===== src/rtl/xor_serial_ctrl.sv =====
// Bit-serial A^B engine: streams operand bits LSB-first through an external
// 1-bit XOR cell and assembles the returned bits into y plus its parity.
module xor_serial_ctrl #(
  parameter int WIDTH = 8
) (
  input  logic             clk,
  input  logic             rst_n,
  input  logic             start,
  input  logic             abort,
  input  logic [WIDTH-1:0] a,
  input  logic [WIDTH-1:0] b,
  output logic             xor_in1,
  output logic             xor_in2,
  input  logic             xor_out,
  output logic             ready,
  output logic             busy,
  output logic             done,
  output logic [WIDTH-1:0] y,
  output logic             parity,
  output logic [1:0]       dbg_state
);

  localparam int CW = $clog2(WIDTH);
  localparam logic [CW-1:0] LAST = CW'(WIDTH - 1);

  typedef enum logic [1:0] {
    S_IDLE = 2'd0,
    S_RUN  = 2'd1,
    S_DONE = 2'd2
  } state_t;

  state_t           state_q, state_d;
  logic [WIDTH-1:0] a_q, a_d;
  logic [WIDTH-1:0] b_q, b_d;
  logic [WIDTH-1:0] res_q, res_d;
  logic [CW-1:0]    cnt_q, cnt_d;
  logic             pacc_q, pacc_d;
  logic [WIDTH-1:0] y_q, y_d;
  logic             parity_q, parity_d;

  // Handshake: start is taken only on an edge where ready=1 (IDLE); there is
  // no queuing, so a start seen in RUN or DONE is simply dropped.
  always_comb begin
    state_d  = state_q;
    a_d      = a_q;
    b_d      = b_q;
    res_d    = res_q;
    cnt_d    = cnt_q;
    pacc_d   = pacc_q;
    y_d      = y_q;
    parity_d = parity_q;
    case (state_q)
      S_IDLE: begin
        if (start) begin
          a_d     = a;
          b_d     = b;
          res_d   = '0;
          cnt_d   = '0;
          pacc_d  = 1'b0;
          state_d = S_RUN;
        end
      end
      S_RUN: begin
        if (abort) begin
          state_d = S_IDLE;
        end else begin
          res_d  = {xor_out, res_q[WIDTH-1:1]};
          pacc_d = pacc_q ^ xor_out;
          a_d    = a_q >> 1;
          b_d    = b_q >> 1;
          // The counter holds at LAST instead of wrapping on the final capture.
          if (cnt_q == LAST) begin
            y_d      = res_d;
            parity_d = pacc_d;
            state_d  = S_DONE;
          end else begin
            cnt_d = cnt_q + 1'b1;
          end
        end
      end
      S_DONE:  state_d = S_IDLE;
      default: state_d = S_IDLE;
    endcase
  end

  always_ff @(posedge clk or negedge rst_n) begin
    if (!rst_n) begin
      state_q  <= S_IDLE;
      a_q      <= '0;
      b_q      <= '0;
      res_q    <= '0;
      cnt_q    <= '0;
      pacc_q   <= 1'b0;
      y_q      <= '0;
      parity_q <= 1'b0;
    end else begin
      state_q  <= state_d;
      a_q      <= a_d;
      b_q      <= b_d;
      res_q    <= res_d;
      cnt_q    <= cnt_d;
      pacc_q   <= pacc_d;
      y_q      <= y_d;
      parity_q <= parity_d;
    end
  end

  assign ready     = (state_q == S_IDLE);
  assign busy      = (state_q == S_RUN);
  assign done      = (state_q == S_DONE);
  assign xor_in1   = busy & a_q[0];
  assign xor_in2   = busy & b_q[0];
  assign y         = y_q;
  assign parity    = parity_q;
  assign dbg_state = state_q;

endmodule


===== config.mk =====
export PLATFORM = ihp-sg13g2
export DESIGN_NAME = xor_serial_ctrl
export DESIGN_NICKNAME = d
export VERILOG_FILES = /design/src/rtl/xor_serial_ctrl.sv
export SDC_FILE = /design/constraint.sdc
export NUM_CORES = 1
export LEC_CHECK = 0
export ABC_AREA = 1
export BUFFER_PORTS_ARGS = -buffer_cell sg13g2_buf_2
export CAP_MARGIN = 25
export CORE_MARGIN = 20
export CORE_UTILIZATION = 49
export CTS_CLUSTER_SIZE = 4
export DETAILED_ROUTE_END_ITERATION = 7
export PLACE_DENSITY = 0.77
export SYNTH_ARGS = -nofsm -noshare
export SYNTH_HDL_FRONTEND = slang
export SYNTH_SLANG_ARGS = --single-unit

===== constraint.sdc =====
create_clock -name clk -period 1.1 [get_ports clk]
set_clock_uncertainty 0.15 [all_clocks]
set_input_delay 0.11 -clock clk [delete_from_list [all_inputs] [get_ports clk]]
set_output_delay 0.11 -clock clk [all_outputs]
set_load 0.05 [all_outputs]

* Yosys cells after proc, flatten, opt, wreduce, memory -nomap -nowiden
Cells that the tools add are included.
** Cells by class
- Equality and inequality tests :: 7
- Add/sub/neg operators :: 1
- Bitwise logic cells :: 4
- Reduce and logical (&&, ||, !) cells :: 6
- Muxes and demuxes :: 20
** Operators by type and width (number)
- $mux 8 :: 6
- $pmux 8 s2 :: 3
- $mux 3 :: 3
- $mux 2 :: 3
- $ne 2x2->1 const B :: 3
- $pmux 3 s2 :: 1
- $reduce_and 3->1 :: 2
- $pmux 2 s2 :: 1
- $reduce_and 4->1 :: 1
- $add 3x1->3 const B :: 1
- $eq 3x3->1 const B :: 1
- $ne 3x2->1 const B :: 1
- $and 1x1->1 :: 2
- $eq 2x1->1 const B :: 1
- $eq 2x2->1 const B :: 1
- $logic_not 2->1 :: 1
- $mux 1 :: 2
- $pmux 1 s2 :: 1
- $reduce_and 2->1 :: 1
- $reduce_bool 2->1 :: 1
- $not 1->1 :: 1
- $xor 1x1->1 :: 1
** Storage, ports and cells
- Bits in registers :: 39
- Bits of input ports :: 21
- Logic and storage cells :: 46
- Output and inout bits :: 16

* Logic depth before layout (Yosys ltp)
Gate-level depths: netlist (run 1).
- Depth in word-level cells :: 4
- Depth in mapped cells :: 7
- Mapped depth without buffers :: 6

* Least setup slack after synthesis (run 1)
OpenSTA, ideal clock, no wires.
- Path type :: reg-to-reg
- Start point :: reg state_q[0], in the netlist dbg_state[0]
- End point :: reg a_q[0]
- Cell stages (with the launch flop) :: 7
- Clock period less this slack :: 1.606 ns
- Data required time :: 0.825 ns
- Data arrival time :: 1.330 ns
- Slack :: -0.506 ns
- Path buffers :: 2
- Setup time :: 0.125 ns
- Cell sequence :: dfrbpq_1 > nor2_1 > nand2_1 > nand2_1 > buf_2 > buf_8 > a21oi_1
** On the way
- Word-level cells in the longest chain between the ends :: 3
- Elaborated cells between the ends (all ways) :: 7
- Those cells by class :: eq/ne (3); mux (1); reduce/logical (3)
** RTL lines
- start: declaration :: line 32 : state_t state_q, state_d;
- start signal: assignment :: line 97 : state_q <= state_d;
- $logic_not 2->1 *
- net ready :: line 15 : output logic ready,
- $ne 2x2->1 (no line) / $reduce_bool 2->1 (equally long branches)
- $reduce_and 3->1 (no line)
- end signal: assignment :: line 89 : a_q <= '0;
- end signal: assignment :: line 98 : a_q <= a_d;
- end: declaration :: line 33 : logic [WIDTH-1:0] a_q, a_d;
The timed path passes the listed nets; every way through them passes the cells marked *.
A chain may end at the register's enable or synchronous reset.

* Worst setup path in the final report (run 1)
- Start point :: reg state_q[1], in the netlist dbg_state[1]
- End point :: reg b_q[6]
** On the way
- Word-level cells in the longest chain between the ends :: 3
- Elaborated cells between the ends (all ways) :: 7
- Those cells by class :: eq/ne (3); mux (1); reduce/logical (3)
** RTL lines
- $eq 2x1->1 / $logic_not 2->1 (equally long branches) :: line 52 : case (state_q)
- $ne 2x2->1 (no line) / $reduce_bool 2->1 (equally long branches)
- $reduce_and 3->1 (no line)
- end signal: assignment :: line 90 : b_q <= '0;
- end signal: assignment :: line 99 : b_q <= b_d;
- end: declaration :: line 34 : logic [WIDTH-1:0] b_q, b_d;
Several ways; a longest one is shown, not always the timed one.

==> results of run 1 <==
[per-layer routing]
layer	up-vias	part of all wire	global-route usage
Metal1	825	-	-
Metal2	659	0.57	0.161
Metal3	26	0.40	0.0840
Metal4	0	0.028	0
Metal5	-	0	0
[registers in the layout, summed over array words and instances, names as in the netlist]
name       count
dbg_state      2
res_q          7
a_q            8
y              8
cnt_q          3
parity         1
pacc_q         1
b_q            8
[power breakdown]
| group | total [µW] | switching [µW] | internal, µW |
|---|---|---|---|
| Sequential | 2270 | 102 | 2160 |
| Combinational | 841 | 406 | 434 |
| Clock | 694 | 338 | 356 |
| Total | 3800 | 846 | 2960 |
[path summary, 6_finish.rpt]
path	startpoint	to	cells past startpoint
min in group asynchronous	rst_n	a_q[3]	2
hold reg to reg	res_q[2]	res_q[1]	2
max in group asynchronous	rst_n	dbg_state[0]	3
setup / recovery	dbg_state[1]	b_q[6]	7
hold / removal	b[6]	b_q[6]	3
setup reg to reg	dbg_state[1]	b_q[6]	7
[kinds of logic (layout without fill, tap and decap cells)]
kind of cell              Yosys count  count (layout)  synth area share
buffers and inverters              26             126            0.0671
and+or+nand+nor                    74              74             0.189
DFF                                38              38             0.599
xor gates and xnor gates            1               1           0.00467
AOI/OAI and AO/OA                  48              48             0.140
[cell type report]
class	instances	area, µm²
repair buffers	92	1150
clock buffers	14	167
clock inverters	2	10.9
inverters	18	118
multi-input cells	123	1170
flip-flops and latches	38	1870
fillers	245	1500
[metrics by stage]
stage	setup TNS, ns	hold slack (ns)	worst slack, ns
after floorplan	-1.91	0.0570	-0.0690
final	-0.0726	0.0280	-0.0270
after global routing	-1.74	0.0132	-0.0958
after detailed placement	-0.00466	0.127	-0.00466
after CTS	-0.00602	0.00264	-0.00602
after global placement	0	0.122	0.0323
[timing repair]
action	CTS	global route
setup endpoints to repair	9	36
setup buffers	5	9
hold buffers	18	0
pin swaps	1	4
endpoints found under the hold margin	22	0
gates resized for setup	18	42
[cells in the final DEF, fill, tap and decap left out, types with 5 or more instances in the layout]
master	n
dlygate4sd3_1	18
buf_1	23
nand2_1	27
dfrbpq_1	36
a21oi_2	11
o21ai_1	33
buf_4	12
nand2_2	5
nor2_1	5
nor2_2	15
buf_8	9
nand2b_1	12
inv_1	17
buf_2	42
[tightest hold or removal path, cell delays in order]
cell and delay, ns:
buf_2 0.05, o21ai_1 0.10, a21oi_2 0.08
==> results.json, run 1 <==
{
  "chipHeight_um": 120,
  "synthTopCellsByCount": "dfrbpq_1 (38), o21ai_1 (33), nand2_1 (31)",
  "rows": 20,
  "max-vdd-ir-drop_mv": 6.46,
  "synth_ff_type": "dfrbpq_1",
  "wl_metal3_mm": 2.53,
  "n_antenna_cell": 0,
  "max_stage_delay_ns": 0.20,
  "tap-cell-count": 0,
  "htree_levels": 3,
  "fmax_ghz": 0.887,
  "yosys.area.top_type_share": 0.599,
  "grt_pass1_wl_mm": 9.01,
  "dr_total_vias": 1510,
  "drive_above_1_share": 0.362,
  "grt_pass1_vias": 1481,
  "syn_area_per_cell_um2": 16.6,
  "wl_per_cell_um": 22.1,
  "ys_ff_latch": 38,
  "grt_usage": 0.0587,
  "synth_area_leaders": "dfrbpq_1 (60%), o21ai_1 (9.6%), nand2_1 (7.2%), nor2_1 (4.7%), a21oi_1 (4.4%)",
  "clk_pin_slew_ns": 0.04,
  "synthCells": 187,
  "outcome": "complete, but fails checks",
  "rsz0062_at_grt": "true",
  "worst_pin_slew_ns": 0.243,
  "area_growth_pct": 44.4,
  "fin_crit_ns": 1.13,
  "yosysMostFrequentCell": "dfrbpq_1",
  "clock_path_buffers": 2,
  "gp_congestion": 0.523,
  "fin_util": 0.749,
  "ys_types": 18,
  "yosysSeqAreaShare": 0.599,
  "clkSinkCount": 38,
  "wl_metal4_um": 178,
  "slew_headroom": 0.903,
  "crit_slowest_cell": "dfrbpq_2",
  "cp-end-kind": "flip-flop",
  "reg2reg_slack_ns": -0.03,
  "fin_nets": 303,
  "crit_fanout": 8,
  "finalCritPeriodShare": 1.02,
  "port_buffers": 36,
  "drv_fanout": 0,
  "post-dp-hpwl_mm": 4.02,
  "yosysTopAreaCell": "dfrbpq_1",
  "avgViaCountPerCell": 5.26,
  "place_area_um2": 3560,
  "crit_family": "simple AND/OR/NAND/NOR gates",
  "worstHoldPathType": "input port to flip-flop",
  "p_leak_uw": 0.136,
  "cts_root_buf": "buf_4",
  "layout_setup_ws_ns": -0.0270,
  "violations": "negative setup slack",
  "start_util": 0.519,
  "finalHoldViolCount": 0,
  "total_power_uw": 3800,
  "path_class": "flip-flop to flip-flop",
  "path_cells": "buf_2, nor2_2, nand2_2, nand2_2, buf_8, nor2_2, a21oi_2",
  "grt_max_degree": 9,
  "antenna_found_initial": 0,
  "slew_violations": 0,
  "cap_violations": 0,
  "setup_violations": 8,
  "synth_warnings": 1,
  "overflow": 0,
  "stdcell_count": 287,
  "io_pins": 37,
  "dieArea_um2": 14300,
  "dp_cells": 239,
  "final_area_um2": 4490,
  "cts_tree": "done",
  "cp_data_required_time_ns": 1.05,
  "synth_nets": 208,
  "synth.cell_area_um2": 3110,
  "path_buf_inv": 2,
  "insertion_delay_ns": 0.23,
  "die_w_um": 120,
  "cts_buffers": 9,
  "wirelength_mm": 6.35,
  "critPathArrivalTime_ns": 1.08,
  "drt-pass1-iter-count": 4,
  "wl_metal2_mm": 3.65,
  "coreArea_um2": 5990,
  "drc_errors": 0,
  "drtAntennaViolNets": 0,
  "power_density_nw_per_um2": 847,
  "drt_iter0_drc": 73,
  "startpoint_type": "flip-flop"
}
(Power assumes the default switching activity.)
==> run 2: changes to the inputs <==
Settings changed: ABC_AREA 1 to unset.
==> results.json, run 2 <==
{
  "synthTopCellsByCount": "dfrbpq_1 (38), mux2_1 (38), a21o_1 (11)",
  "grt.metal4_usage": 0,
  "wl_metal2_mm": 3.36,
  "synth.cell_area_um2": 3190,
  "wl_per_cell_um": 27.6,
  "grt_pass1_vias": 1281,
  "power_density_nw_per_um2": 962,
  "synth_nets": 150,
  "layout_common_cells": "mux2_1 (38), dfrbpq_1 (35), buf_2 (35), buf_1 (19)",
  "preCtsSetupSlack_ns": 0.00121,
  "post-dp-hpwl_mm": 4.22,
  "ys_ff_latch": 38,
  "overflow": 0,
  "drc_errors": 0,
  "finalHoldViolCount": 0,
  "antenna_found_initial": 0,
  "cts_root_buf": "buf_4",
  "syn_area_per_cell_um2": 24.7,
  "yosys.area.top_type_share": 0.583,
  "drt_iter0_drc": 58,
  "rows": 20,
  "crit_fanout": 5,
  "insertion_delay_ns": 0.22,
  "dr_total_vias": 1223,
  "fillers": 278,
  "worst_pin_slew_ns": 0.226,
  "fin_nets": 223,
  "grt_usage": 0.0561,
  "clock_path_buffers": 2,
  "use_metal2": 0.157,
  "drt-pass1-iter-count": 4,
  "worstHoldPathType": "input port to flip-flop",
  "area_growth_pct": 28.1,
  "wl_metal3_mm": 2.12,
  "min_from": "a[5]",
  "critical_path.startpoint": "dbg_state[1]",
  "grt_max_degree": 9,
  "path_class": "flip-flop to primary output",
  "n_antenna_cell": 0,
  "endpoint": "xor_in2",
  "cts_buffers": 9,
  "mostFrequentLayoutCell": "mux2_1",
  "violations": "negative setup slack",
  "gp_congestion": 0.484,
  "synth_area_leaders": "dfrbpq_1 (58%), mux2_1 (22%), a21o_1 (4.4%), and3_1 (3.2%), buf_8 (3.0%)",
  "slew_violations": 0,
  "reg2reg_slack_ns": -0.01,
  "clk_pin_slew_ns": 0.04,
  "clkSinkCount": 38,
  "port_buffers": 36,
  "htree_levels": 3,
  "start_util": 0.527,
  "setup_violations": 5,
  "wl_metal4_um": 195,
  "io_pins": 37,
  "grt_busiest_layer": "Metal2",
  "startpoint_type": "flip-flop",
  "avgViaCountPerCell": 5.94,
  "slew_headroom": 0.910,
  "yosysTopAreaCell": "dfrbpq_1",
  "rsz0062_at_grt": "true",
  "synth_warnings": 1,
  "grt_pass1_wl_mm": 8.68,
  "tap-cell-count": 0,
  "synth_ff_type": "dfrbpq_1",
  "finalCritPeriodShare": 1.02,
  "yosysSeqAreaShare": 0.583,
  "cp-end-kind": "primary output",
  "cp_data_required_time_ns": 0.84,
  "rr_endpoint": "b_q[3]",
  "ys_types": 25,
  "drive_above_1_share": 0.325,
  "drtAntennaViolNets": 0,
  "r2r_start": "dbg_state[1]",
  "wirelength_mm": 5.68,
  "critPathArrivalTime_ns": 0.86,
  "chipHeight_um": 121,
  "layout_setup_ws_ns": -0.0203,
  "coreArea_um2": 6060,
  "outcome": "complete, but fails checks",
  "cap_violations": 0,
  "drv_fanout": 0,
  "synthCells": 129,
  "fmax_ghz": 0.893,
  "cts_tree": "done",
  "die_w_um": 121,
  "hold_ws_ns": 0.0154,
  "fin_util": 0.675,
  "p_leak_uw": 0.156,
  "max-vdd-ir-drop_mv": 6.70,
  "dieArea_um2": 14600,
  "grtUsagemetal3": 0.0773,
  "fin_crit_ns": 1.12,
  "rr_worst_depth": 6
}
run 2: changes by cell type after synthesis, sizes merged, moves of 3 or more:
cell and delta:
mux2 +38, and2 +3, nand2b -11, nor2 -18, a21o +11, nand2 -30, o21ai -33, and3 +8
nand3 -3, a21oi -13, inv -14
run 2: worst min-delay path by stage:
| stage | end | slack, ns | cells after the start |
|---|---|---|---|
| after global routing | a_q[3] | 0.005 | 3 |
| after floorplan | a_q[0] | 0.06 | 0 |
| after detailed placement | a_q[0] | 0.16 | 1 |
| after CTS | a_q[5] | 0.007 | 3 |
| after global placement | y[2] | 0.16 | 1 |
| final | a_q[5] | 0.02 | 3 |
run 2: per-stage QoR:
| step | total power [µW] | TNS [ns] | instance area [µm²] | instances |
|---|---|---|---|---|
| 4_1_cts | 3890 | -0.0302 | 3970 | 202 |
| 5_1_grt | 4100 | -1.05 | 4090 | 206 |
| 2_1_floorplan | 2990 | -3.29 | 3260 | 129 |
| 6_report | 3930 | -0.0506 | 4090 | 206 |
| 3_5_place_dp | 3150 | 0 | 3610 | 179 |
| 3_3_place_gp | 3120 | 0 | 3610 | 179 |
run 2: power breakdown:
group	switching (µW)	total [µW]	internal, µW
Sequential	128	2440	2310
Combinational	335	845	510
Clock	302	648	346
Total	765	3930	3170
run 2: cell type report:
type	count	area (µm²)	share of cell area
Clock buffer	13	160	0.0391
Clock inverter	2	10.9	0.00266
Inverter	4	23.6	0.00577
Sequential cell	38	1870	0.457
Multi-Input combinational cell	80	1180	0.289
Timing Repair Buffer	69	844	0.206
run 2: layer usage:
| metal | part of all wire | vias up |
|---|---|---|
| Metal5 | 0 | - |
| Metal4 | 0.034 | 0 |
| Metal3 | 0.37 | 37 |
| Metal2 | 0.59 | 541 |
| Metal1 | - | 645 |
run 2: logic make-up after synthesis:
kind of cell,count (synthesis),synth area share
mux,38,0.216
buf+inv,11,0.0483
compound gates,16,0.0608
xor+xnor,1,0.00455
simple gates,25,0.0870
flops,38,0.583
run 2: what timing repair did:
action,4_1_cts,5_1_grt
setup buffers,2,4
hold buffers,6,0
gates cloned,0,0
endpoints found under the setup margin,9,35
gates resized for setup,13,11
hold endpoints to repair,7,0
pin swaps,0,3
run 2: critical path, stage by stage (launching register included):
cell and delay, ns:
dfrbpq_2 0.19, nand2b_2 0.13, inv_2 0.05, buf_8 0.08, and2_2 0.11, buf_8 0.09
==> run 3: changes to the inputs <==
Settings changed: CORE_MARGIN 20 to 24, SKIP_LAST_GASP set to 1.
==> results.json, run 3 (synthesis results as in run 2) <==
{
  "n_antenna_cell": 0,
  "clkSinkCount": 38,
  "cts_root_buf": "buf_4",
  "crit_family": "buffers and inverters",
  "coreArea_um2": 6100,
  "crit_fanout": 7,
  "violations": "negative setup slack",
  "dieArea_um2": 16600,
  "grt_pass1_wl_mm": 8.92,
  "drive_above_1_share": 0.322,
  "wl_metal2_mm": 3.40,
  "rsz0062_at_grt": "true",
  "wl_metal3_mm": 2.26,
  "hold_ws_ns": 0.0152,
  "setup_violations": 13,
  "area_growth_pct": 28.4,
  "worstHoldPathCells": 3,
  "path_buf_inv": 2,
  "chipHeight_um": 129,
  "stdcell_count": 208,
  "p_comb_frac": 0.206,
  "reg2reg_slack_ns": -0.02,
  "total_power_uw": 3930,
  "dr_total_vias": 1202,
  "dp_cells": 179,
  "cap_violations": 0,
  "p_int_uw": 3150,
  "cp-end-kind": "flip-flop",
  "rows": 20,
  "worstHoldPathType": "input port to flip-flop",
  "clk_pin_slew_ns": 0.04,
  "start_util": 0.524,
  "min_to": "b_q[0]",
  "p_leak_uw": 0.161,
  "htree_levels": 3,
  "fmax_ghz": 0.895,
  "drc_errors": 0,
  "tap-cell-count": 0,
  "gp_congestion": 0.461,
  "clock_path_buffers": 2,
  "grt_usage": 0.0515,
  "wl_metal4_um": 70,
  "cts_buffers": 9,
  "io_pins": 37,
  "crit_slowest_cell": "dfrbpq_2",
  "finalCritPeriodShare": 1.02,
  "worst_pin_slew_ns": 0.239,
  "antenna_found_initial": 0,
  "cts_tree": "done",
  "power_density_nw_per_um2": 958,
  "drtAntennaViolNets": 0,
  "slew_headroom": 0.905,
  "grt_pass1_vias": 1323,
  "die_w_um": 129,
  "startpoint_type": "flip-flop",
  "rr_endpoint": "a_q[2]",
  "swShare": 0.197,
  "wirelength_mm": 5.73,
  "rr_worst_depth": 5,
  "netSwitchingPower_uw": 773,
  "r2r_start": "dbg_state[1]",
  "critPathArrivalTime_ns": 1.07,
  "finalHoldViolCount": 0,
  "insertion_delay_ns": 0.22,
  "min_from": "b[0]",
  "path_class": "flip-flop to flip-flop",
  "cp_data_required_time_ns": 1.06,
  "p_clk_frac": 0.172,
  "max-vdd-ir-drop_mv": 5.80,
  "grt_max_degree": 9,
  "layout_setup_ws_ns": -0.0173,
  "seq_power_share": 0.622,
  "outcome": "complete, but fails checks",
  "path_cells": "nand2b_2, inv_2, a22oi_1, buf_4, mux2_1",
  "fin_crit_ns": 1.12,
  "fin_nets": 224,
  "port_buffers": 36,
  "layout_common_cells": "mux2_1 (38), dfrbpq_1 (36), buf_2 (35), buf_1 (17), buf_4 (15)",
  "fin_util": 0.672,
  "avgViaCountPerCell": 5.78,
  "slew_violations": 0,
  "overflow": 0,
  "wl_per_cell_um": 27.6,
  "mostFrequentLayoutCell": "mux2_1",
  "drt_iter0_drc": 62,
  "drt-pass1-iter-count": 4,
  "max_stage_delay_ns": 0.19,
  "drv_fanout": 0,
  "post-dp-hpwl_mm": 4.41
}
-- run 3: cell count changes in the layout (fill, tap and decap cells not counted) --
cell,before,now
buf_1,19,17
dfrbpq_2,3,2
buf_8,11,7
buf_4,10,15
dlygate4sd3_1,6,9
dfrbpq_1,35,36
-- run 3: cell type report --
class / count / area [µm²]
Clock inverter: 2 / 10.9
Fill cell: 265 / 2000
Clock buffer: 14 / 167
Inverter: 4 / 23.6
Sequential cell: 38 / 1870
Multi-Input combinational cell: 80 / 1180
Timing Repair Buffer: 70 / 849
-- run 3: how the worst max path moves through the flow --
stage | start | cells after the start | slack, ns | endpoint
2_1_floorplan | dbg_state[0] | 5 | -0.14 | a_q[1]
3_3_place_gp | dbg_state[1] | 5 | 0.009 | b_q[0]
3_5_place_dp | dbg_state[1] | 5 | -0.04 | b_q[2]
4_1_cts | dbg_state[1] | 6 | -0.02 | b_q[2]
5_1_grt | dbg_state[1] | 5 | -0.06 | xor_in2
6_report | dbg_state[1] | 5 | -0.02 | a_q[2]
-- run 3: worst min-delay path, cell delays in order --
cell and delay (ns):
buf_2 0.05, mux2_1 0.08, mux2_1 0.08
-- run 3: what timing repair did --
action	CTS	global route
setup buffers	3	1
endpoints found under the hold margin	7	3
pin swaps	2	0
cloned	0	0
setup endpoints to repair	25	30
hold buffers	6	3
resized for setup	17	5
-- run 3: power groups by stage --
stage / clock network, µW / registers (µW) / logic (µW)
floorplan: 0 / 2440 / 547
global placement: 0 / 2450 / 667
detailed placement: 0 / 2460 / 695
CTS: 691 / 2440 / 787
global route: 760 / 2470 / 869
finish: 673 / 2440 / 810
-- run 3: layer usage --
layer	vias to the layer above	global-route usage	part of all wire
Metal5	-	0	0.0012
Metal4	2	0.000860	0.012
Metal3	14	0.0733	0.39
Metal2	535	0.140	0.59
Metal1	651	-	-
-- run 3: through the flow --
| stage | setup slack (ns) | TNS (ns) | cell area [µm²] |
|---|---|---|---|
| 2_1_floorplan | -0.144 | -3.29 | 3260 |
| 3_3_place_gp | 0.00949 | 0 | 3610 |
| 3_5_place_dp | -0.0396 | -0.247 | 3610 |
| 4_1_cts | -0.0193 | -0.0815 | 4000 |
| 5_1_grt | -0.0636 | -1.11 | 4100 |
| 6_report | -0.0173 | -0.105 | 4100 |
